$ cat src/rtl/iter_alu.sv
// EX-stage ALU: single-cycle ADD/SUB/OR/AND/SLT/SLL plus iterative signed MULT
// (shift-add) and DIV (restoring), with Hi/Lo result registers and a busy/done handshake.
module iter_alu #(
  parameter int unsigned WIDTH = 32
) (
  input  logic             clk,
  input  logic             reset,
  input  logic             start,
  input  logic [2:0]       IA,
  input  logic [WIDTH-1:0] A,
  input  logic [WIDTH-1:0] B,
  output logic [WIDTH-1:0] Res,
  output logic [WIDTH-1:0] Hi,
  output logic [WIDTH-1:0] Lo,
  output logic             Zero,
  output logic             busy,
  output logic             done,
  output logic             dz
);

  localparam int unsigned CW = $clog2(WIDTH + 1);
  localparam logic [CW-1:0] LastIter = CW'(WIDTH - 1);

  localparam logic [2:0] OpAdd = 3'b000;
  localparam logic [2:0] OpSub = 3'b001;
  localparam logic [2:0] OpMul = 3'b010;
  localparam logic [2:0] OpDiv = 3'b011;
  localparam logic [2:0] OpOr  = 3'b100;
  localparam logic [2:0] OpAnd = 3'b101;
  localparam logic [2:0] OpSlt = 3'b110;
  localparam logic [2:0] OpSll = 3'b111;

  typedef enum logic [1:0] {StIdle, StMul, StDiv} state_e;

  state_e           state_q;
  logic [CW-1:0]    cnt_q;
  logic [WIDTH-1:0] acc_q;   // product upper half / partial remainder
  logic [WIDTH-1:0] sh_q;    // multiplier / dividend shifting into quotient
  logic [WIDTH-1:0] mb_q;    // |B|
  logic             neg_q;   // sign of product / quotient
  logic             rneg_q;  // sign of remainder (dividend sign)
  logic [WIDTH-1:0] res_q, hi_q, lo_q;
  logic             zero_q, busy_q, done_q, dz_q;

  logic [WIDTH-1:0]   mag_a, mag_b, alu_res;
  logic [WIDTH:0]     mul_sum;
  logic [WIDTH-1:0]   mul_acc, mul_sh;
  logic [2*WIDTH-1:0] prod, prod_s;
  logic [WIDTH:0]     div_rem_sh, div_trial;
  logic [WIDTH-1:0]   div_acc, div_sh, quo, rem;

  always_comb begin
    mag_a = A[WIDTH-1] ? -A : A;
    mag_b = B[WIDTH-1] ? -B : B;
  end

  always_comb begin
    alu_res = '0;
    unique case (IA)
      OpAdd:        alu_res = A + B;
      OpSub:        alu_res = A - B;
      OpOr:         alu_res = A | B;
      OpAnd:        alu_res = A & B;
      OpSlt:        alu_res = {{(WIDTH-1){1'b0}}, ($signed(A) < $signed(B))};
      OpSll:        alu_res = B << A[4:0];
      OpMul, OpDiv: alu_res = '0;
    endcase
  end

  // One shift-add multiply step on {acc_q, sh_q}
  always_comb begin
    mul_sum = {1'b0, acc_q} + (sh_q[0] ? {1'b0, mb_q} : '0);
    mul_acc = mul_sum[WIDTH:1];
    mul_sh  = {mul_sum[0], sh_q[WIDTH-1:1]};
    prod    = {mul_acc, mul_sh};
    prod_s  = neg_q ? -prod : prod;
  end

  // One restoring-division step; trial MSB set means the subtraction went negative
  always_comb begin
    div_rem_sh = {acc_q, sh_q[WIDTH-1]};
    div_trial  = div_rem_sh - {1'b0, mb_q};
    if (!div_trial[WIDTH]) begin
      div_acc = div_trial[WIDTH-1:0];
      div_sh  = {sh_q[WIDTH-2:0], 1'b1};
    end else begin
      div_acc = div_rem_sh[WIDTH-1:0];
      div_sh  = {sh_q[WIDTH-2:0], 1'b0};
    end
    quo = neg_q ? -div_sh : div_sh;
    rem = rneg_q ? -div_acc : div_acc;
  end

  always_ff @(posedge clk) begin
    if (reset) begin
      state_q <= StIdle;
      cnt_q   <= '0;
      acc_q   <= '0;
      sh_q    <= '0;
      mb_q    <= '0;
      neg_q   <= 1'b0;
      rneg_q  <= 1'b0;
      res_q   <= '0;
      hi_q    <= '0;
      lo_q    <= '0;
      zero_q  <= 1'b1;
      busy_q  <= 1'b0;
      done_q  <= 1'b0;
      dz_q    <= 1'b0;
    end else begin
      done_q <= 1'b0;
      unique case (state_q)
        StIdle: begin
          if (start) begin
            if (IA == OpMul || (IA == OpDiv && B != '0)) begin
              state_q <= (IA == OpMul) ? StMul : StDiv;
              busy_q  <= 1'b1;
              cnt_q   <= '0;
              acc_q   <= '0;
              sh_q    <= mag_a;
              mb_q    <= mag_b;
              neg_q   <= A[WIDTH-1] ^ B[WIDTH-1];
              rneg_q  <= A[WIDTH-1];
            end else if (IA == OpDiv) begin
              lo_q   <= '1;
              hi_q   <= A;
              res_q  <= '1;
              zero_q <= 1'b0;
              dz_q   <= 1'b1;
              done_q <= 1'b1;
            end else begin
              res_q  <= alu_res;
              zero_q <= (alu_res == '0);
              dz_q   <= 1'b0;
              done_q <= 1'b1;
            end
          end
        end
        StMul: begin
          if (cnt_q == LastIter) begin
            hi_q    <= prod_s[2*WIDTH-1:WIDTH];
            lo_q    <= prod_s[WIDTH-1:0];
            res_q   <= prod_s[WIDTH-1:0];
            zero_q  <= (prod_s[WIDTH-1:0] == '0);
            dz_q    <= 1'b0;
            done_q  <= 1'b1;
            busy_q  <= 1'b0;
            state_q <= StIdle;
          end else begin
            acc_q <= mul_acc;
            sh_q  <= mul_sh;
            cnt_q <= cnt_q + CW'(1);
          end
        end
        StDiv: begin
          if (cnt_q == LastIter) begin
            hi_q    <= rem;
            lo_q    <= quo;
            res_q   <= quo;
            zero_q  <= (quo == '0);
            dz_q    <= 1'b0;
            done_q  <= 1'b1;
            busy_q  <= 1'b0;
            state_q <= StIdle;
          end else begin
            acc_q <= div_acc;
            sh_q  <= div_sh;
            cnt_q <= cnt_q + CW'(1);
          end
        end
        default: state_q <= StIdle;
      endcase
    end
  end

  assign Res  = res_q;
  assign Hi   = hi_q;
  assign Lo   = lo_q;
  assign Zero = zero_q;
  assign busy = busy_q;
  assign done = done_q;
  assign dz   = dz_q;

endmodule

$ cat config.mk
export PLATFORM = asap7
export DESIGN_NAME = iter_alu
export DESIGN_NICKNAME = d
export VERILOG_FILES = /design/src/rtl/iter_alu.sv
export SDC_FILE = /design/constraint.sdc
export NUM_CORES = 1
export LEC_CHECK = 0
export BUFFER_PORTS_ARGS = -buffer_cell BUFx2_ASAP7_75t_R
export CAP_MARGIN = 20
export CORE_MARGIN = 1
export CORE_UTILIZATION = 68
export CORNER = TC
export DETAILED_ROUTE_END_ITERATION = 7
export GPL_TIMING_DRIVEN = 0
export PLACE_DENSITY_LB_ADDON = 0.3
export REMOVE_ABC_BUFFERS = 1
export SLEW_MARGIN = 40
export SYNTH_ARGS = -nofsm -noshare
export SYNTH_HDL_FRONTEND = slang
export SYNTH_SLANG_ARGS = --single-unit
$ cat constraint.sdc
# times in ps, capacitances in fF
create_clock -name clk -period 1525 [get_ports clk]
set_clock_uncertainty 15 [all_clocks]
set_input_delay 152.5 -clock clk [delete_from_list [all_inputs] [get_ports clk]]
set_output_delay 152.5 -clock clk [all_outputs]
set_load 5 [all_outputs]
$ cat asap7_excerpts/config.mk
# From asap7/config.mk (excerpt)
# A value set with ?= is a default, which the design's own settings replace.
export DONT_USE_CELLS          = *x1p*_ASAP7* *xp*_ASAP7*
export DONT_USE_CELLS          += SDF* ICG*
export PLACE_DENSITY ?= 0.60
export MIN_ROUTING_LAYER       ?= M2
export MIN_CLK_ROUTING_LAYER   ?= M4
export MAX_ROUTING_LAYER       ?= M7
$ cat asap7_excerpts/tech.lef
# From asap7/lef/asap7_tech_1x_201209.lef (excerpt)
LAYER M1
  TYPE ROUTING ;
  DIRECTION VERTICAL ;
  PITCH 0.036 ;
  WIDTH 0.018 ;
END M1
LAYER M2
  TYPE ROUTING ;
  DIRECTION HORIZONTAL ;
  WIDTH 0.018 ;
  PITCH 0.045 0.036 ;
END M2
LAYER M3
  TYPE ROUTING ;
  DIRECTION VERTICAL ;
  PITCH 0.036 ;
  WIDTH 0.018 ;
END M3
LAYER M4
  TYPE ROUTING ;
  DIRECTION HORIZONTAL ;
  PITCH 0.048 ;
  WIDTH 0.024 ;
END M4
LAYER M5
  TYPE ROUTING ;
  DIRECTION VERTICAL ;
  PITCH 0.048 ;
  WIDTH 0.024 ;
END M5
LAYER M6
  TYPE ROUTING ;
  DIRECTION HORIZONTAL ;
  PITCH 0.064 ;
  WIDTH 0.032 ;
END M6
LAYER M7
  TYPE ROUTING ;
  DIRECTION VERTICAL ;
  PITCH 0.064 ;
  WIDTH 0.032 ;
  TYPE ROUTING ;
  DIRECTION VERTICAL ;
END M7
# From asap7/lef/asap7sc7p5t_28_R_1x_220121a.lef (excerpt)
SITE asap7sc7p5t
  CLASS CORE ;
  SIZE 0.054 BY 0.270 ;
END asap7sc7p5t
$ cat asap7_excerpts/setRC.tcl
# From asap7/setRC.tcl (excerpt)
# kohm/um and fF/um, for estimates until the routed wires are extracted.
set_layer_rc -layer M2 -resistance 4.62311E-02 -capacitance 1.84542E-01
set_layer_rc -layer M3 -resistance 3.63251E-02 -capacitance 1.53955E-01
set_layer_rc -layer M4 -resistance 2.03083E-02 -capacitance 1.89434E-01
set_layer_rc -layer M5 -resistance 1.93005E-02 -capacitance 1.71593E-01
set_layer_rc -layer M6 -resistance 1.18619E-02 -capacitance 1.76146E-01
set_layer_rc -layer M7 -resistance 1.25311E-02 -capacitance 1.47030E-01
set_wire_rc -signal -resistance 3.23151E-02 -capacitance 1.73323E-01
set_wire_rc -clock -resistance 5.13971E-02 -capacitance 1.44549E-01
$ cat asap7_excerpts/cells.lib
/* An excerpt, not the whole library; the values are those that the flow read. Cells: for some kinds
   of gate, the type with the most total area after synthesis of run 1. Some cells of the worst
   setup path after layout of run 1 are included. Some of that path's arcs have their delay table,
   with only the index points near the path's slews and loads. Of an arc's conditions, only those
   that set its delay on the path are kept. All files have the units and conditions of the first.
   Everything else is left out. */
/* asap7/lib/NLDM/asap7sc7p5t_AO_RVT_TT_nldm_211120.lib.gz */
library (asap7sc7p5t_AO_RVT_TT_nldm_211120) {
  delay_model : table_lookup;
  capacitive_load_unit (1,ff);
  leakage_power_unit : "1pW";
  time_unit : "1ps";
  voltage_unit : "1V";
  input_threshold_pct_fall : 50;
  input_threshold_pct_rise : 50;
  nom_temperature : 25;
  nom_voltage : 0.7;
  output_threshold_pct_fall : 50;
  output_threshold_pct_rise : 50;
  slew_lower_threshold_pct_fall : 10;
  slew_lower_threshold_pct_rise : 10;
  slew_upper_threshold_pct_fall : 90;
  slew_upper_threshold_pct_rise : 90;
  operating_conditions (PVT_0P7V_25C) {
    process : 1;
    temperature : 25;
    voltage : 0.7;
  }
  lu_table_template (delay_template_7x7_x1) {
    variable_1 : input_net_transition;
    variable_2 : total_output_net_capacitance;
  }
  cell (AO21x1_ASAP7_75t_R) {
    area : 0.08748;
    leakage_power () {
      value : 121.333;
    }
    pin (Y) {
      direction : output;
      function : "(A1 * A2) + (B)";
      max_capacitance : 46.08;
    }
    pin (A1) {
      direction : input;
      capacitance : 0.556025;
      rise_capacitance : 0.556025;
      fall_capacitance : 0.547479;
    }
    pin (A2) {
      direction : input;
      capacitance : 0.57002;
      rise_capacitance : 0.57002;
      fall_capacitance : 0.56961;
    }
    pin (B) {
      direction : input;
      capacitance : 0.570737;
      rise_capacitance : 0.56451;
      fall_capacitance : 0.570737;
    }
  }
  cell (AO221x1_ASAP7_75t_R) {
    area : 0.1458;
    pin (Y) {
      direction : output;
      function : "(A1 * A2) + (B1 * B2) + (C)";
      max_capacitance : 46.08;
      timing () {
        related_pin : "B2";
        timing_sense : positive_unate;
        timing_type : combinational;
        when : "(A1 * !A2 * B1 * !C)";
        cell_fall (delay_template_7x7_x1) {
          index_1 ("20, 40");
          index_2 ("0.72, 1.44");
          values ( \
            "31.5795, 35.1808", \
            "37.4511, 41.0643" \
          );
        }
      }
    }
    pin (A1) {
      direction : input;
      capacitance : 0.47191;
      rise_capacitance : 0.464921;
      fall_capacitance : 0.47191;
    }
    pin (A2) {
      direction : input;
      capacitance : 0.437606;
      rise_capacitance : 0.435392;
      fall_capacitance : 0.437606;
    }
    pin (B1) {
      direction : input;
      capacitance : 0.517836;
      rise_capacitance : 0.517645;
      fall_capacitance : 0.517836;
    }
    pin (B2) {
      direction : input;
      capacitance : 0.484954;
      rise_capacitance : 0.484954;
      fall_capacitance : 0.479405;
    }
    pin (C) {
      direction : input;
      capacitance : 0.481658;
      rise_capacitance : 0.475252;
      fall_capacitance : 0.481658;
    }
  }
}
/* asap7/lib/NLDM/asap7sc7p5t_INVBUF_RVT_TT_nldm_220122.lib.gz */
library (asap7sc7p5t_INVBUF_RVT_TT_nldm_211120) {
  lu_table_template (delay_template_7x7_x1) {
    variable_1 : input_net_transition;
    variable_2 : total_output_net_capacitance;
  }
  cell (BUFx2_ASAP7_75t_R) {
    area : 0.0729;
    leakage_power () {
      value : 136.426;
    }
    pin (Y) {
      direction : output;
      function : "A";
      max_capacitance : 92.16;
      timing () {
        related_pin : "A";
        timing_sense : positive_unate;
        timing_type : combinational;
        cell_rise (delay_template_7x7_x1) {
          index_1 ("5, 10");
          index_2 ("11.52, 23.04, 46.08, 92.16");
          values ( \
            "38.1179, 60.9729, 106.576, 197.685", \
            "39.8884, 62.7182, 108.327, 199.436" \
          );
        }
      }
    }
    pin (A) {
      direction : input;
      capacitance : 0.534279;
      rise_capacitance : 0.534279;
      fall_capacitance : 0.53423;
    }
  }
}
/* asap7/lib/NLDM/asap7sc7p5t_OA_RVT_TT_nldm_211120.lib.gz */
library (asap7sc7p5t_OA_RVT_TT_nldm_211120) {
  lu_table_template (delay_template_7x7_x1) {
    variable_1 : input_net_transition;
    variable_2 : total_output_net_capacitance;
  }
  cell (OA211x2_ASAP7_75t_R) {
    area : 0.11664;
    leakage_power () {
      value : 158.446;
    }
    pin (Y) {
      direction : output;
      function : "(A1 * B * C) + (A2 * B * C)";
      max_capacitance : 92.16;
    }
    pin (A1) {
      direction : input;
      capacitance : 0.488092;
      rise_capacitance : 0.483123;
      fall_capacitance : 0.488092;
    }
    pin (A2) {
      direction : input;
      capacitance : 0.516908;
      rise_capacitance : 0.516651;
      fall_capacitance : 0.516908;
    }
    pin (B) {
      direction : input;
      capacitance : 0.393812;
      rise_capacitance : 0.393812;
      fall_capacitance : 0.387549;
    }
    pin (C) {
      direction : input;
      capacitance : 0.404454;
      rise_capacitance : 0.404454;
      fall_capacitance : 0.395856;
    }
  }
  cell (OAI21x1_ASAP7_75t_R) {
    area : 0.11664;
    pin (Y) {
      direction : output;
      function : "(!A1 * !A2) + (!B)";
      max_capacitance : 46.08;
      timing () {
        related_pin : "A2";
        timing_sense : negative_unate;
        timing_type : combinational;
        cell_rise (delay_template_7x7_x1) {
          index_1 ("20, 40, 80");
          index_2 ("2.88, 5.76");
          values ( \
            "22.8561, 34.0502", \
            "27.9083, 39.3948", \
            "35.5232, 49.1045" \
          );
        }
      }
    }
    pin (A1) {
      direction : input;
      capacitance : 1.1124;
      rise_capacitance : 1.1124;
      fall_capacitance : 1.09705;
    }
    pin (A2) {
      direction : input;
      capacitance : 0.952497;
      rise_capacitance : 0.952497;
      fall_capacitance : 0.952422;
    }
    pin (B) {
      direction : input;
      capacitance : 1.25069;
      rise_capacitance : 1.24855;
      fall_capacitance : 1.25069;
    }
  }
}
/* asap7/lib/NLDM/asap7sc7p5t_SEQ_RVT_TT_nldm_220123.lib */
library (asap7sc7p5t_SEQ_RVT_TT_nldm_220123) {
  cell (DFFHQNx1_ASAP7_75t_R) {
    area : 0.2916;
    leakage_power () {
      value : 229.737;
    }
    pin (QN) {
      direction : output;
      function : "IQN";
      max_capacitance : 46.08;
    }
    pin (CLK) {
      direction : input;
      capacitance : 0.474736;
      rise_capacitance : 0.474467;
      fall_capacitance : 0.474736;
    }
    pin (D) {
      direction : input;
      capacitance : 0.558822;
      rise_capacitance : 0.558822;
      fall_capacitance : 0.555706;
    }
    ff (IQN,IQNN) {
      clocked_on : "CLK";
      next_state : "!D";
    }
  }
}
/* asap7/lib/NLDM/asap7sc7p5t_SIMPLE_RVT_TT_nldm_211120.lib.gz */
library (asap7sc7p5t_SIMPLE_RVT_TT_nldm_211120) {
  lu_table_template (delay_template_7x7_x1) {
    variable_1 : input_net_transition;
    variable_2 : total_output_net_capacitance;
  }
  cell (AND4x1_ASAP7_75t_R) {
    area : 0.10206;
    pin (Y) {
      direction : output;
      function : "(A * B * C * D)";
      max_capacitance : 46.08;
      timing () {
        related_pin : "C";
        timing_sense : positive_unate;
        timing_type : combinational;
        cell_rise (delay_template_7x7_x1) {
          index_1 ("10, 20, 40");
          index_2 ("0.72, 1.44, 2.88");
          values ( \
            "30.149, 34.2981, 41.2794", \
            "31.9729, 36.1195, 43.0939", \
            "35.315, 39.5005, 46.5106" \
          );
        }
      }
    }
    pin (A) {
      direction : input;
      capacitance : 0.59462;
      rise_capacitance : 0.593463;
      fall_capacitance : 0.59462;
    }
    pin (B) {
      direction : input;
      capacitance : 0.552521;
      rise_capacitance : 0.552521;
      fall_capacitance : 0.541169;
    }
    pin (C) {
      direction : input;
      capacitance : 0.549304;
      rise_capacitance : 0.549304;
      fall_capacitance : 0.53609;
    }
    pin (D) {
      direction : input;
      capacitance : 0.567779;
      rise_capacitance : 0.567779;
      fall_capacitance : 0.554802;
    }
  }
  cell (FAx1_ASAP7_75t_R) {
    area : 0.20412;
    pin (CON) {
      direction : output;
      function : "(!A * !B) + (!A * !CI) + (!B * !CI)";
      max_capacitance : 46.08;
      timing () {
        related_pin : "CI";
        timing_sense : negative_unate;
        timing_type : combinational;
        when : "(!A * B)";
        cell_rise (delay_template_7x7_x1) {
          index_1 ("10, 20, 40");
          index_2 ("0.72, 1.44");
          values ( \
            "20.0723, 25.8776", \
            "23.0903, 28.9828", \
            "29.4827, 35.5839" \
          );
        }
      }
    }
    pin (SN) {
      direction : output;
      function : "(A * B * !CI) + (A * !B * CI) + (!A * B * CI) + (!A * !B * !CI)";
      max_capacitance : 46.08;
    }
    pin (A) {
      direction : input;
      capacitance : 1.82696;
      rise_capacitance : 1.82329;
      fall_capacitance : 1.82696;
    }
    pin (B) {
      direction : input;
      capacitance : 1.99671;
      rise_capacitance : 1.99586;
      fall_capacitance : 1.99671;
    }
    pin (CI) {
      direction : input;
      capacitance : 1.49446;
      rise_capacitance : 1.4923;
      fall_capacitance : 1.49446;
    }
  }
  cell (OR4x1_ASAP7_75t_R) {
    area : 0.10206;
    pin (Y) {
      direction : output;
      function : "(A) + (B) + (C) + (D)";
      max_capacitance : 46.08;
      timing () {
        related_pin : "A";
        timing_sense : positive_unate;
        timing_type : combinational;
        cell_rise (delay_template_7x7_x1) {
          index_1 ("40, 80");
          index_2 ("0.72, 1.44");
          values ( \
            "21.9844, 25.084", \
            "26.9905, 30.1894" \
          );
        }
      }
    }
    pin (A) {
      direction : input;
      capacitance : 0.596175;
      rise_capacitance : 0.596175;
      fall_capacitance : 0.592498;
    }
    pin (B) {
      direction : input;
      capacitance : 0.551855;
      rise_capacitance : 0.541074;
      fall_capacitance : 0.551855;
    }
    pin (C) {
      direction : input;
      capacitance : 0.547777;
      rise_capacitance : 0.537029;
      fall_capacitance : 0.547777;
    }
    pin (D) {
      direction : input;
      capacitance : 0.567232;
      rise_capacitance : 0.554792;
      fall_capacitance : 0.567232;
    }
  }
  cell (XNOR2x2_ASAP7_75t_R) {
    area : 0.16038;
    leakage_power () {
      value : 236.537;
    }
    pin (Y) {
      direction : output;
      function : "(A * B) + (!A * !B)";
      max_capacitance : 92.16;
    }
    pin (A) {
      direction : input;
      capacitance : 0.972655;
      rise_capacitance : 0.968393;
      fall_capacitance : 0.972655;
    }
    pin (B) {
      direction : input;
      capacitance : 0.940348;
      rise_capacitance : 0.940348;
      fall_capacitance : 0.83577;
    }
  }
}
# After elaboration in Yosys (flattened, before gate mapping)
# Index checks and enable logic that the tools add are counted.
# op_classes
eq_ne	20
bitwise_logic	3
n_reduce_logical	20
magnitude_cmp	1
add_sub_neg	10
shifts	1
n_mux	62
# op_table
operator	n
2-to-1 mux 32 bit	27
one-hot mux 32 bit (3 select lines)	5
one-hot mux 32 bit (7 select lines)	1
negator 32 bit	4
zero test 32 bit	3
2-to-1 mux 64 bit	1
negator 64 bit	1
adder 32 x 32 -> 33 bit	1
subtractor 33 x 32 -> 33 bit	1
adder 32 bit	1
AND 32 bit	1
< comparator 32 bit	1
bitwise OR 32 bit	1
nonzero test 32 bit	1
left shift 32 x 5 -> 32 bit	1
subtractor 32 bit	1
2-to-1 mux 6 bit	3
!= test 2 bit (second input constant)	9
2-to-1 mux 1 bit	15
equality test 3 bit (second input constant)	4
one-hot mux 6 bit (2 select lines)	1
AND reduction 4 bit	3
AND reduction 5 bit	2
2-to-1 mux 2 bit	4
other kinds (20)	25
# word_totals
register_bits	206
out_inout_bits	100

# Longest topological paths before layout
# Gate-level depths: netlist of run 1.
# depth
depth_word	8
mapped_depth	26

# Least setup slack after synthesis of run 1
# Ideal clock, no wire load.
# synth_timing
kind	input to register
start	input B[2]
end	register zero_q (netlist: Zero)
t_required_ps	1490.1
stages	26
setup_time_ps	19.9
path_slack_ps	633.4
t_arrival_ps	856.7
path_cell_list	BUFx2 > INVx1 > AOI22x1 > OA21x2 > AO22x1 > OAI21x1 > AO21x1 > AOI21x1 > OA31x2 > AO21x1 > AO21x1 > AND2x2 > MAJx2 > MAJx2 > FAx1 > OR4x1 > OA211x2 > AND5x1 > AND4x1 > AND3x1 > AND4x1 > AND5x1 > AND5x1 > AND4x1 > AND4x1 > OA33x2
# synth_via
elab_chain_len	7
# synth_lines
element	line	rtl
start: declaration	11	input logic [WIDTH-1:0] B,
subtractor 32 bit (tied with other cells)	61	OpSub: alu_res = A - B;
one-hot mux 32 bit (7 select lines)	59	unique case (IA)
zero test 32 bit	133	zero_q <= (alu_res == '0);
2-to-1 mux 1 bit	124	end else if (IA == OpDiv) begin
2-to-1 mux 1 bit	115	if (IA == OpMul || (IA == OpDiv && B != '0)) begin
2-to-1 mux 1 bit	114	if (start) begin
one-hot mux 1 bit (3 select lines)	112	unique case (state_q)
end signal: assignment	133	
end signal: assignment	144	zero_q <= (prod_s[WIDTH-1:0] == '0);
end signal: assignment	160	zero_q <= (quo == '0);
end: declaration	43	logic zero_q, busy_q, done_q, dz_q;
# Several ways; a longest one is shown, not always the timed one. The select of a mux whose other input is x is not followed.
# A chain may end at the register's enable or synchronous reset.

# Worst setup path in the final report of run 1
# layout_timing
start	input A[1]
end	register zero_q (netlist: Zero)
# layout_via
elab_chain_len	7
# layout_lines
element	line	rtl
start: declaration	10	input logic [WIDTH-1:0] A,
subtractor 32 bit (tied with other cells)	61	
one-hot mux 32 bit (7 select lines) *	59	
zero test 32 bit *	133	
2-to-1 mux 1 bit *	124	
2-to-1 mux 1 bit *	115	
2-to-1 mux 1 bit *	114	
one-hot mux 1 bit (3 select lines) *	112	
# Mark *: on every way between the ends. The rest lies on a longest branch, timed or not. The select of a mux whose other input is x is not followed.

# Cells and area after synthesis of run 1, for the excerpt's cell types
# synth_cell_usage
cell	n	total_area_um2
DFFHQNx1	206	60.070
XNOR2x2	241	38.652
AO21x1	341	29.831
OA211x2	217	25.311
BUFx2	336	24.494
AO221x1	76	11.081
OAI21x1	69	8.048
AND4x1	66	6.736
OR4x1	29	2.960
FAx1	4	0.816
types not in the excerpt (34)	2042	206.132
total	3627	414.130

# Cell delays on the worst setup path of the routed design of run 1
# With extracted wires. A load is pins plus wire; the timer also models wire resistance, so a delay can differ from the table's value at that load.
# layout_path_start
kind	input to register
port_arrival_ps	152.5
# layout_path_arcs
cell	arc	edges	wire_delay_in_ps	input_slew_ps	load_fF	cell_delay_ps
BUFx2	A -> Y	rise -> rise	0.0	0.1	33.22	69.0
INVx2	A -> Y	rise -> fall	11.1	169.0	27.21	95.7
AO22x1	B2 -> Y	fall -> fall	2.5	137.0	1.95	57.4
AO221x1	B2 -> Y	fall -> fall	0.2	22.6	0.60	31.7
AO22x1	B2 -> Y	fall -> fall	0.1	12.6	2.39	33.0
OAI21x1	A2 -> Y	fall -> rise	0.3	24.6	3.45	26.0
AO21x1	A1 -> Y	rise -> rise	0.7	38.9	4.17	37.3
AOI21x1	A1 -> Y	rise -> fall	0.9	42.2	3.47	27.2
OA31x2	A2 -> Y	fall -> fall	0.7	33.4	4.70	37.2
AO21x1	A2 -> Y	fall -> fall	0.9	26.2	1.87	29.4
AO21x1	A2 -> Y	fall -> fall	0.1	17.9	1.16	24.5
AND2x2	B -> Y	fall -> fall	0.2	12.9	1.34	21.5
(+2 left out)	--	--	--	--	--	--
FAx1	CI -> CON	fall -> rise	0.5	15.8	0.99	24.0
OR4x1	A -> Y	rise -> rise	0.1	45.8	1.16	24.5
OA211x2	C -> Y	rise -> rise	0.2	16.3	3.03	33.8
AND5x1	B -> Y	rise -> rise	0.2	23.9	1.75	45.0
AND4x1	C -> Y	rise -> rise	0.3	25.1	0.68	32.6
AND3x1	A -> Y	rise -> rise	0.1	14.2	0.81	24.9
AND4x1	C -> Y	rise -> rise	0.1	13.4	1.04	32.6
AND5x1	A -> Y	rise -> rise	0.1	17.3	2.20	43.2
AND5x1	C -> Y	rise -> rise	0.5	29.1	0.87	43.7
AND4x1	A -> Y	rise -> rise	0.1	17.8	0.98	31.0
AND4x1	B -> Y	rise -> rise	0.1	17.0	0.76	30.8
OA33x2	B1 -> Y	rise -> rise	0.1	14.8	0.66	26.5
# layout_capture
t_arrival_ps	1114.3
t_required_ps	1582.4
path_slack_ps	468.1

==> results of run 1 <==
through the flow:
stage | setup WS, ps | instances | power, mW | hold slack (ps)
floorplan | 425 | 3288 | 0.581 | 35.2
global placement | 17.1 | 3639 | 0.655 | 36.4
detailed placement | 398 | 3736 | 0.673 | 36.8
CTS | 490 | 3762 | 0.813 | 36.8
global route | 457 | 3766 | 0.839 | 37.7
finish | 468 | 3766 | 0.824 | 36.4
worst max path at each step:
stage	from	end	slack, ps	cells past startpoint
finish	A[1]	Zero	468	26
global route	A[1]	Zero	457	26
CTS	A[1]	Zero	490	26
detailed placement	A[1]	Zero	398	26
global placement	state_q[0]	Hi[13]	17	9
floorplan	state_q[0]	Hi[13]	425	9
flip-flops by register name, summed over array words and instances, names as in the netlist:
signal,count
cnt_q,6
done,1
dz,1
mb_q,32
rneg_q,1
Res,32
Lo,32
acc_q,32
state_q,2
neg_q,1
Hi,32
busy,1
sh_q,32
Zero,1
synth_stat cells, types with 13 or more instances:
library cell	number	share of area
MAJx2	115	0.036
OAI22x1	24	0.0084
OA222x2	23	0.0097
NAND2x1	210	0.044
AO221x1	76	0.027
OAI21x1	69	0.019
DFFHQNx1	206	0.15
OR3x1	151	0.032
AOI221x1	13	0.0064
AO31x2	17	0.0096
NOR2x1	113	0.024
OA211x2	217	0.061
XNOR2x2	241	0.093
INVx1	319	0.034
OA22x2	39	0.014
AND4x1	66	0.016
AOI22x1	35	0.012
AND5x1	16	0.0045
OR2x2	83	0.018
AO32x1	32	0.0090
OR4x1	29	0.0071
AOI21x1	53	0.015
AO21x1	341	0.072
AND3x1	126	0.027
AND2x2	251	0.053
XOR2x2	94	0.036
OA21x2	158	0.039
AO22x1	38	0.012
AOI211x1	78	0.033
BUFx2	336	0.059
kinds of logic (layout without fill, tap and decap cells):
group	after synthesis	count (layout)	synth area share
flip-flops	206	206	0.145
AO/OA/AOI/OAI	1235	1235	0.358
buffers and inverters	660	617	0.0938
AND/OR/NAND/NOR	1071	1071	0.234
adder cells (fa/ha/maj)	119	119	0.0384
XOR/XNOR	336	336	0.130
metal layers:
layer / vias up / GRT usage / wire length, um
M1: 12800 / - / -
M2: 19200 / 0.429 / 3490
M3: 3733 / 0.386 / 5590
M4: 398 / 0.0783 / 2290
M5: 12 / 0.0442 / 480
M6: 2 / 0.00132 / 16
M7: - / 0.00142 / 9
power by group through the flow:
stage               combinational, mW  sequential, mW  clock (mW)
floorplan                       0.379           0.203           0
global placement                0.449           0.206           0
detailed placement              0.469           0.205           0
CTS                             0.470           0.200       0.144
global route                    0.490           0.200       0.149
finish                          0.480           0.200       0.145
final cells by class:
| cell class | count | area, um2 | area share |
|---|---|---|---|
| Inverter | 321 | 14.2 | 0.0329 |
| Sequential cell | 206 | 60.2 | 0.140 |
| Clock inverter | 7 | 1.36 | 0.00315 |
| Multi-Input combinational cell | 2761 | 315 | 0.731 |
| Tap cell | 182 | 5.31 | 0.0123 |
| Clock buffer | 19 | 5.29 | 0.0123 |
| Timing Repair Buffer | 270 | 29.5 | 0.0684 |
==> flow_metrics.py, run 1 <==
metrics = {
    "cts": {
        "cts-root-buf": "BUFx8",
        "post-cts-setup-buffers": 0,
        "cts_sinks": 206,
        "clk_latency_ps": 92,
        "cts_buffers": 15,
        "cts_buffer_depth": 3,
        "cts_tree": "built",
        "cts_resized": 0,
        "clkSlewWorstSetupHoldPaths_ps": 18,
        "htreeDepth": 1,
        "holdBufCountCts": 0,
    },
    "global_route": {
        "grt_max_degree": 47,
        "grt_usage": 0.193,
        "grt_pass1_wl_um": 17400,
        "grt_pass1_vias": 31000,
        "gr-total-overflow": 0,
    },
    "logic_synthesis": {
        "synth-seq-cells": 206,
        "syn_area_per_cell_um2": 0.114,
        "yosysUniqueCellTypes": 44,
        "synth_ff_type": "DFFHQNx1",
        "ys_seq_area_frac": 0.145,
        "synthesis.area_um2": 414,
        "yosysWarnings": 1,
        "synthArstFlopShare": 0,
        "synth_cells": 3627,
    },
    "timing": {
        "finalHoldViolCount": 0,
        "fmax_mhz": 946,
        "slew_headroom": 0.377,
        "layout_min_cycle_time_ps": 1057,
        "rsz0062_at_grt": "false",
        "tns_ps": 0,
        "period_share": 0.693,
        "drv_slew": 0,
        "worst_slew_pin_slew_ps": 199,
        "setup_violations": 0,
    },
    "finish": {
        "antenna_cells": 0,
        "drive_gt1_frac": 0.438,
        "mostFrequentLayoutCell": "AO21x1",
        "final_cell_mix": "AO21x1 (339), INVx1 (313), AND2x2 (251)",
        "syn2layout_area_growth_pct": 4.08,
        "fin_area_um2": 431,
        "final_nets": 3649,
        "fill_cells": 3026,
        "utilization": 0.712,
    },
    "power_and_ir_drop": {
        "p_int_mw": 0.481,
        "p_seq_frac": 0.242,
        "p_per_area_nw_per_um2": 1910,
        "power.switching_mw": 0.343,
        "clkPwrFrac": 0.176,
        "p_leak_nw": 395,
        "p_comb_frac": 0.582,
        "swShare": 0.416,
        "ir_drop_mv": 0.851,
    },
    "route": {
        "drtAntennaViolNets": 0,
        "vias": 36200,
        "drc": 0,
        "routedWlPerCell_um": 3.16,
        "wirelength_um": 11900,
        "avgViaCountPerCell": 9.60,
        "drtIter0Drc": 1302,
        "dr.pass1.iters": 6,
    },
    "status": {
        "outcome": "complete, no violations",
    },
    "critical_path": {
        "cpMostUsedCell": "AND4x1",
        "reg2reg_slack_ps": 534,
        "path_class": "in -> reg",
        "critPathArrivalTime_ps": 1114,
        "critPathBufInv": 2,
        "r2r_end": "Hi[30]",
        "required_ps": 1582,
        "cpLargestDelayFamily": "compound AO/OA/AOI/OAI gates",
        "r2r_cells": 18,
        "critical_path.max_fanout": 43,
        "reg2reg_from": "sh_q[31]",
        "crit_slowest_cell": "INVx2",
        "worstSetupEndpointType": "register",
        "startpoint_type": "input pin",
        "slowest_delay_ps": 96,
    },
    "hold_path": {
        "whs_endpoint": "Res[31]",
        "hp-class": "reg -> reg",
        "min_from": "Res[31]",
        "hold_path_depth": 1,
    },
    "place": {
        "routabilityCongestion": 0.673,
        "dp_hpwl_um": 9400,
        "post_dp_cell_area_um2": 424,
        "port_buffers": 169,
    },
    "floorplanning": {
        "rows": 91,
        "die_width_um": 26.7,
        "initial_core_util": 0.684,
        "die_h_um": 26.7,
        "num_io_pins": 170,
        "dieArea_um2": 712,
        "core_um2": 605,
    },
    "job": {
        "drv_cap": 0,
    },
}
No activity file was read; power rests on OpenSTA's default activity.
==> run 2, diff against run 1 <==
Settings changed: ABC_AREA from default to 1, CORE_UTILIZATION 68 to 64.
Clock period 1525 ps to 1085 ps, I/O delays scaled along.
==> run 2 against run 1 <==
  * First-iteration DRC count shrank 39%
  * Critical path type is now reg -> reg
  * Clock power grew 48%
  * Cell area grew 13%
  * Synthesized cell count grew 22%
==> flow_metrics.py, run 2 <==
metrics = {
    "route": {
        "routedWlPerCell_um": 2.66,
        "vias": 38800,
        "drtIter0Drc": 799,
        "dr.pass1.iters": 4,
        "drc": 0,
        "wirelength_um": 12600,
        "avgViaCountPerCell": 8.19,
        "drtAntennaViolNets": 0,
    },
    "cts": {
        "cts-root-buf": "BUFx8",
        "clk_latency_ps": 91,
        "cts_buffers": 16,
        "htreeDepth": 1,
        "post-cts-setup-buffers": 0,
        "cts_resized": 0,
        "cts_tree": "built",
        "clkSlewWorstSetupHoldPaths_ps": 16,
        "holdBufCountCts": 0,
        "cts_sinks": 206,
        "cts_buffer_depth": 3,
    },
    "place": {
        "post_dp_cell_area_um2": 479,
        "port_buffers": 169,
        "routabilityCongestion": 0.722,
        "dp_hpwl_um": 10500,
        "place_inst": 4713,
    },
    "critical_path": {
        "startpoint_type": "register",
        "critPathBufInv": 9,
        "r2r_cells": 26,
        "path_class": "reg -> reg",
        "r2r_end": "Res[27]",
        "critPathArrivalTime_ps": 906,
        "required_ps": 1153,
        "crit_slowest_cell": "DFFHQNx1",
        "reg2reg_from": "sh_q[31]",
        "slowest_delay_ps": 76,
        "reg2reg_slack_ps": 248,
        "cpLargestDelayFamily": "buffers and inverters",
        "cpMostUsedCell": "BUFx6f",
        "worstSetupEndpointType": "register",
        "critical_path.max_fanout": 8,
    },
    "finish": {
        "syn2layout_area_growth_pct": 5.66,
        "final_nets": 4559,
        "instances_no_fill": 4743,
        "antenna_cells": 0,
        "mostFrequentLayoutCell": "NAND2x1",
        "fill_cells": 4094,
        "final_cell_mix": "NAND2x1 (587), INVx1 (585), NOR2x1 (481)",
        "fin_area_um2": 487,
        "drive_gt1_frac": 0.237,
    },
    "logic_synthesis": {
        "synth_ff_type": "DFFHQNx1",
        "synth_cells": 4426,
        "synthesis.area_um2": 460,
        "synth_common_cells": "INVx1 (599), NAND2x1 (587), NOR2x1 (481)",
        "yosysUniqueCellTypes": 46,
        "syn_area_per_cell_um2": 0.104,
        "ys_seq_area_frac": 0.130,
        "synth-seq-cells": 206,
        "ys_top_cells_by_area": "DFFHQNx1 (13%), NAND2x1 (11%), AOI21x1 (10%), NOR2x1 (9.1%), AO21x1 (7.4%)",
        "synthArstFlopShare": 0,
        "synth_most_common_cell": "INVx1",
        "synth_top_area_cell": "DFFHQNx1",
        "synth_top_area_share": 0.130,
        "yosysWarnings": 1,
    },
    "global_route": {
        "gr-total-overflow": 0,
        "grt_usage": 0.178,
        "grt_max_degree": 53,
        "grt_pass1_vias": 33400,
        "grt_pass1_wl_um": 18700,
    },
    "power_and_ir_drop": {
        "p_per_area_nw_per_um2": 2900,
        "power.switching_mw": 0.690,
        "p_seq_frac": 0.203,
        "p_total_mw": 1.41,
        "p_comb_frac": 0.645,
        "ir_drop_mv": 2.14,
        "clkPwrFrac": 0.152,
        "swShare": 0.490,
        "p_leak_nw": 430,
        "p_int_mw": 0.719,
    },
    "timing": {
        "finalHoldViolCount": 0,
        "drv_slew": 0,
        "worst_slew_pin_slew_ps": 185,
        "setup_violations": 0,
        "period_share": 0.772,
        "slew_headroom": 0.423,
        "fmax_mhz": 1190,
        "rsz0062_at_grt": "false",
        "layout_min_cycle_time_ps": 837,
    },
    "hold_path": {
        "hold_path_depth": 2,
        "min_from": "reset",
        "hp-class": "in -> reg",
        "whs_endpoint": "Res[25]",
    },
    "floorplanning": {
        "die_width_um": 28.8,
        "dieArea_um2": 831,
        "initial_core_util": 0.643,
        "core_um2": 716,
        "num_io_pins": 170,
        "rows": 99,
        "die_h_um": 28.8,
    },
    "job": {
        "drv_cap": 0,
    },
    "status": {
        "outcome": "complete, no violations",
    },
}
==> run 2: stage by stage <==
stage,util,setup TNS [ps],setup WS [ps],hold slack [ps]
2_1_floorplan,-,-68774,-680,36.4
3_3_place_gp,0.642,-172387,-1466,37.7
3_5_place_dp,0.669,0,266,38.1
4_1_cts,0.679,0,267,23.8
5_1_grt,0.680,0,221,27.6
6_report,0.680,0,248,29.4
==> run 2: how the worst max path moves through the flow <==
| stage | startpoint | endpoint | slack (ps) | depth (start not counted) |
|---|---|---|---|---|
| CTS | sh_q[31] | Res[27] | 267 | 26 |
| finish | sh_q[31] | Res[27] | 248 | 26 |
| global placement | state_q[1] | Hi[31] | -1466 | 9 |
| floorplan | state_q[1] | Hi[28] | -680 | 9 |
| detailed placement | sh_q[31] | Zero | 266 | 28 |
| global route | sh_q[31] | Res[27] | 221 | 26 |
==> run 2: power by group through the flow <==
stage	clock network [mW]	registers, mW	logic, mW
finish	0.214	0.286	0.910
CTS	0.214	0.286	0.898
floorplan	0	0.290	0.747
global route	0.220	0.287	0.941
global placement	0	0.295	0.868
detailed placement	0	0.293	0.896
==> run 2: cell families after synthesis <==
kind of cell / count (synthesis) / share of synthesized area
AND/OR/NAND/NOR: 1718 / 0.349
adder cells (fa/ha/maj): 9 / 0.00320
buffers and inverters: 856 / 0.103
AO/OA/AOI/OAI: 1417 / 0.337
XOR/XNOR: 220 / 0.0767
flip-flops: 206 / 0.130
==> run 2: metal layers <==
layer  up-vias  global-route usage  wire, um
M1       14600                   -         -
M2       20700               0.420      4210
M3        3259               0.355      5970
M4         246              0.0646      2160
M5           8              0.0230       282
M6           0                   0         9
M7           -                   0         0
==> run 2: area by class of cell <==
cell class                 count  area, um2  area share
sequential                   206       60.1       0.124
inverter                     615       27.6      0.0567
tap                          248       7.23      0.0149
timing repair buffer         282       32.0      0.0658
multi-input combinational   3364        353       0.725
clock buffer                  23       5.95      0.0122
clock inverter                 5      0.889     0.00183
==> run 3, diff against run 2 <==
Clock period 1085 ps to 844 ps, I/O delays scaled along.
==> run 3 against run 2 <==
  * Sequential share of layout area hardly changed
  * Clock power grew 28%
  * Routed wire length about the same
  * Total power up 29%
  * Sequential cell count unchanged
  * Global-route usage stayed put
  * Sequential power up 29%
  * Critical endpoint unchanged
  * Critical path depth is the same
==> flow_metrics.py, run 3 (synthesis results as in run 2) <==
metrics = {
    "status": {
        "outcome": "complete, no violations",
    },
    "timing": {
        "setup_violations": 0,
        "finalHoldViolCount": 0,
        "fmax_mhz": 1230,
        "rsz0062_at_grt": "false",
        "layout_min_cycle_time_ps": 813,
        "drv_slew": 0,
        "setup_ws_ps": 31.3,
        "worst_slew_pin_slew_ps": 185,
        "period_share": 0.963,
        "slew_headroom": 0.422,
    },
    "global_route": {
        "grt_pass1_vias": 33400,
        "grt_usage": 0.178,
        "grt_pass1_wl_um": 18700,
        "gr-total-overflow": 0,
        "grt_max_degree": 53,
    },
    "critical_path": {
        "crit_slowest_cell": "DFFHQNx1",
        "cpMostUsedCell": "BUFx6f",
        "worstSetupEndpointType": "register",
        "cpLargestDelayFamily": "buffers and inverters",
        "required_ps": 913,
        "path_class": "reg -> reg",
        "critical_path.max_fanout": 8,
        "slowest_delay_ps": 78,
        "critPathArrivalTime_ps": 881,
        "critPathBufInv": 9,
        "startpoint_type": "register",
    },
    "route": {
        "drtAntennaViolNets": 0,
        "drc": 0,
        "dr.pass1.iters": 4,
        "drtIter0Drc": 907,
        "m3WireLength_um": 5970,
        "vias": 38700,
        "m2_length_um": 4210,
        "wirelength_um": 12600,
        "routedWlPerCell_um": 2.66,
        "avgViaCountPerCell": 8.15,
        "wl_m4_um": 2140,
    },
    "job": {
        "drv_cap": 0,
    },
    "finish": {
        "final_cell_mix": "NAND2x1 (587), INVx1 (584), NOR2x1 (481)",
        "drive_gt1_frac": 0.237,
        "antenna_cells": 0,
        "syn2layout_area_growth_pct": 5.68,
        "final_nets": 4560,
        "mostFrequentLayoutCell": "NAND2x1",
    },
    "power_and_ir_drop": {
        "power.switching_mw": 0.887,
        "p_leak_nw": 430,
        "p_comb_frac": 0.646,
        "p_per_area_nw_per_um2": 3720,
        "p_int_mw": 0.924,
        "p_total_mw": 1.81,
        "swShare": 0.490,
        "p_seq_frac": 0.203,
        "ir_drop_mv": 2.77,
        "clkPwrFrac": 0.151,
    },
    "floorplanning": {
        "core_um2": 716,
        "die_h_um": 28.8,
        "num_io_pins": 170,
        "dieArea_um2": 831,
        "rows": 99,
        "initial_core_util": 0.643,
        "die_width_um": 28.8,
    },
    "hold_path": {
        "hp-class": "in -> reg",
    },
    "cts": {
        "cts_buffer_depth": 3,
        "clk_latency_ps": 91,
        "htreeDepth": 1,
        "cts_sinks": 206,
        "clkSlewWorstSetupHoldPaths_ps": 16,
        "cts_buffers": 16,
        "cts_tree": "built",
        "cts-root-buf": "BUFx8",
    },
    "place": {
        "port_buffers": 169,
        "place_ws_ps": 25.0,
        "dp_hpwl_um": 10500,
        "routabilityCongestion": 0.722,
    },
}
[run 3: cell types whose count changed in the layout (fill, tap and decap cells not counted)]
cell / before / now
INVx1: 585 / 584
BUFx2: 169 / 170
INVx2: 18 / 19
[run 3: timing repair]
item                                    CTS  global route
resized for setup                         0             1
hold buffers                              1             0
hold endpoints to repair                  1             0
endpoints found under the setup margin    0             2
setup buffers                             0             0
[run 3: cell type report]
cell class | instances | area (um2)
clock inverter | 5 | 0.889
clock buffer | 23 | 5.95
sequential | 206 | 60.1
inverter | 615 | 27.6
multi-input combinational | 3364 | 353
tap | 248 | 7.23
timing repair buffer | 283 | 32.1
fill | 4093 | 229
[run 3: routing by layer]
layer	vias to the layer above	GRT usage	share of wire
M5	20	0.0230	0.022
M7	-	0	0
M4	261	0.0647	0.17
M2	20600	0.420	0.33
M1	14600	-	-
M6	0	0	0.0025
M3	3161	0.355	0.47
[run 3: power by group through the flow]
| stage | Clock (mW) | Sequential, mW | Combinational [mW] |
|---|---|---|---|
| 6_report | 0.274 | 0.368 | 1.17 |
| 5_1_grt | 0.283 | 0.369 | 1.21 |
| 4_1_cts | 0.275 | 0.368 | 1.16 |
| 3_5_place_dp | 0 | 0.377 | 1.15 |
| 3_3_place_gp | 0 | 0.379 | 1.12 |
| 2_1_floorplan | 0 | 0.373 | 0.960 |
[run 3: through the flow]
step | instances | util | area [um2] | setup TNS, ps | hold WS [ps]
floorplan | 4185 | - | 440 | -109678 | 36.4
global placement | 4602 | 0.642 | 460 | -215264 | 37.7
detailed placement | 4713 | 0.669 | 479 | 0 | 38.1
CTS | 4742 | 0.679 | 486 | 0 | 17.1
global route | 4744 | 0.680 | 487 | 0 | 21.1
finish | 4744 | 0.680 | 487 | 0 | 22.4
[run 3: final timing paths]
check / start / end / slack, ps / cells after the start
setup / recovery: sh_q[31] / Res[27] / 31 / 26
hold / removal: reset / Res[25] / 22 / 3
setup reg to reg: sh_q[31] / Res[27] / 31 / 26
hold reg to reg: Lo[27] / Lo[27] / 38 / 1
[run 3: tightest hold or removal path, delay by kind of cell]
kind,cells,cell delay [ps]
buffers and inverters,2,37
AOI/OAI and AO/OA,1,13
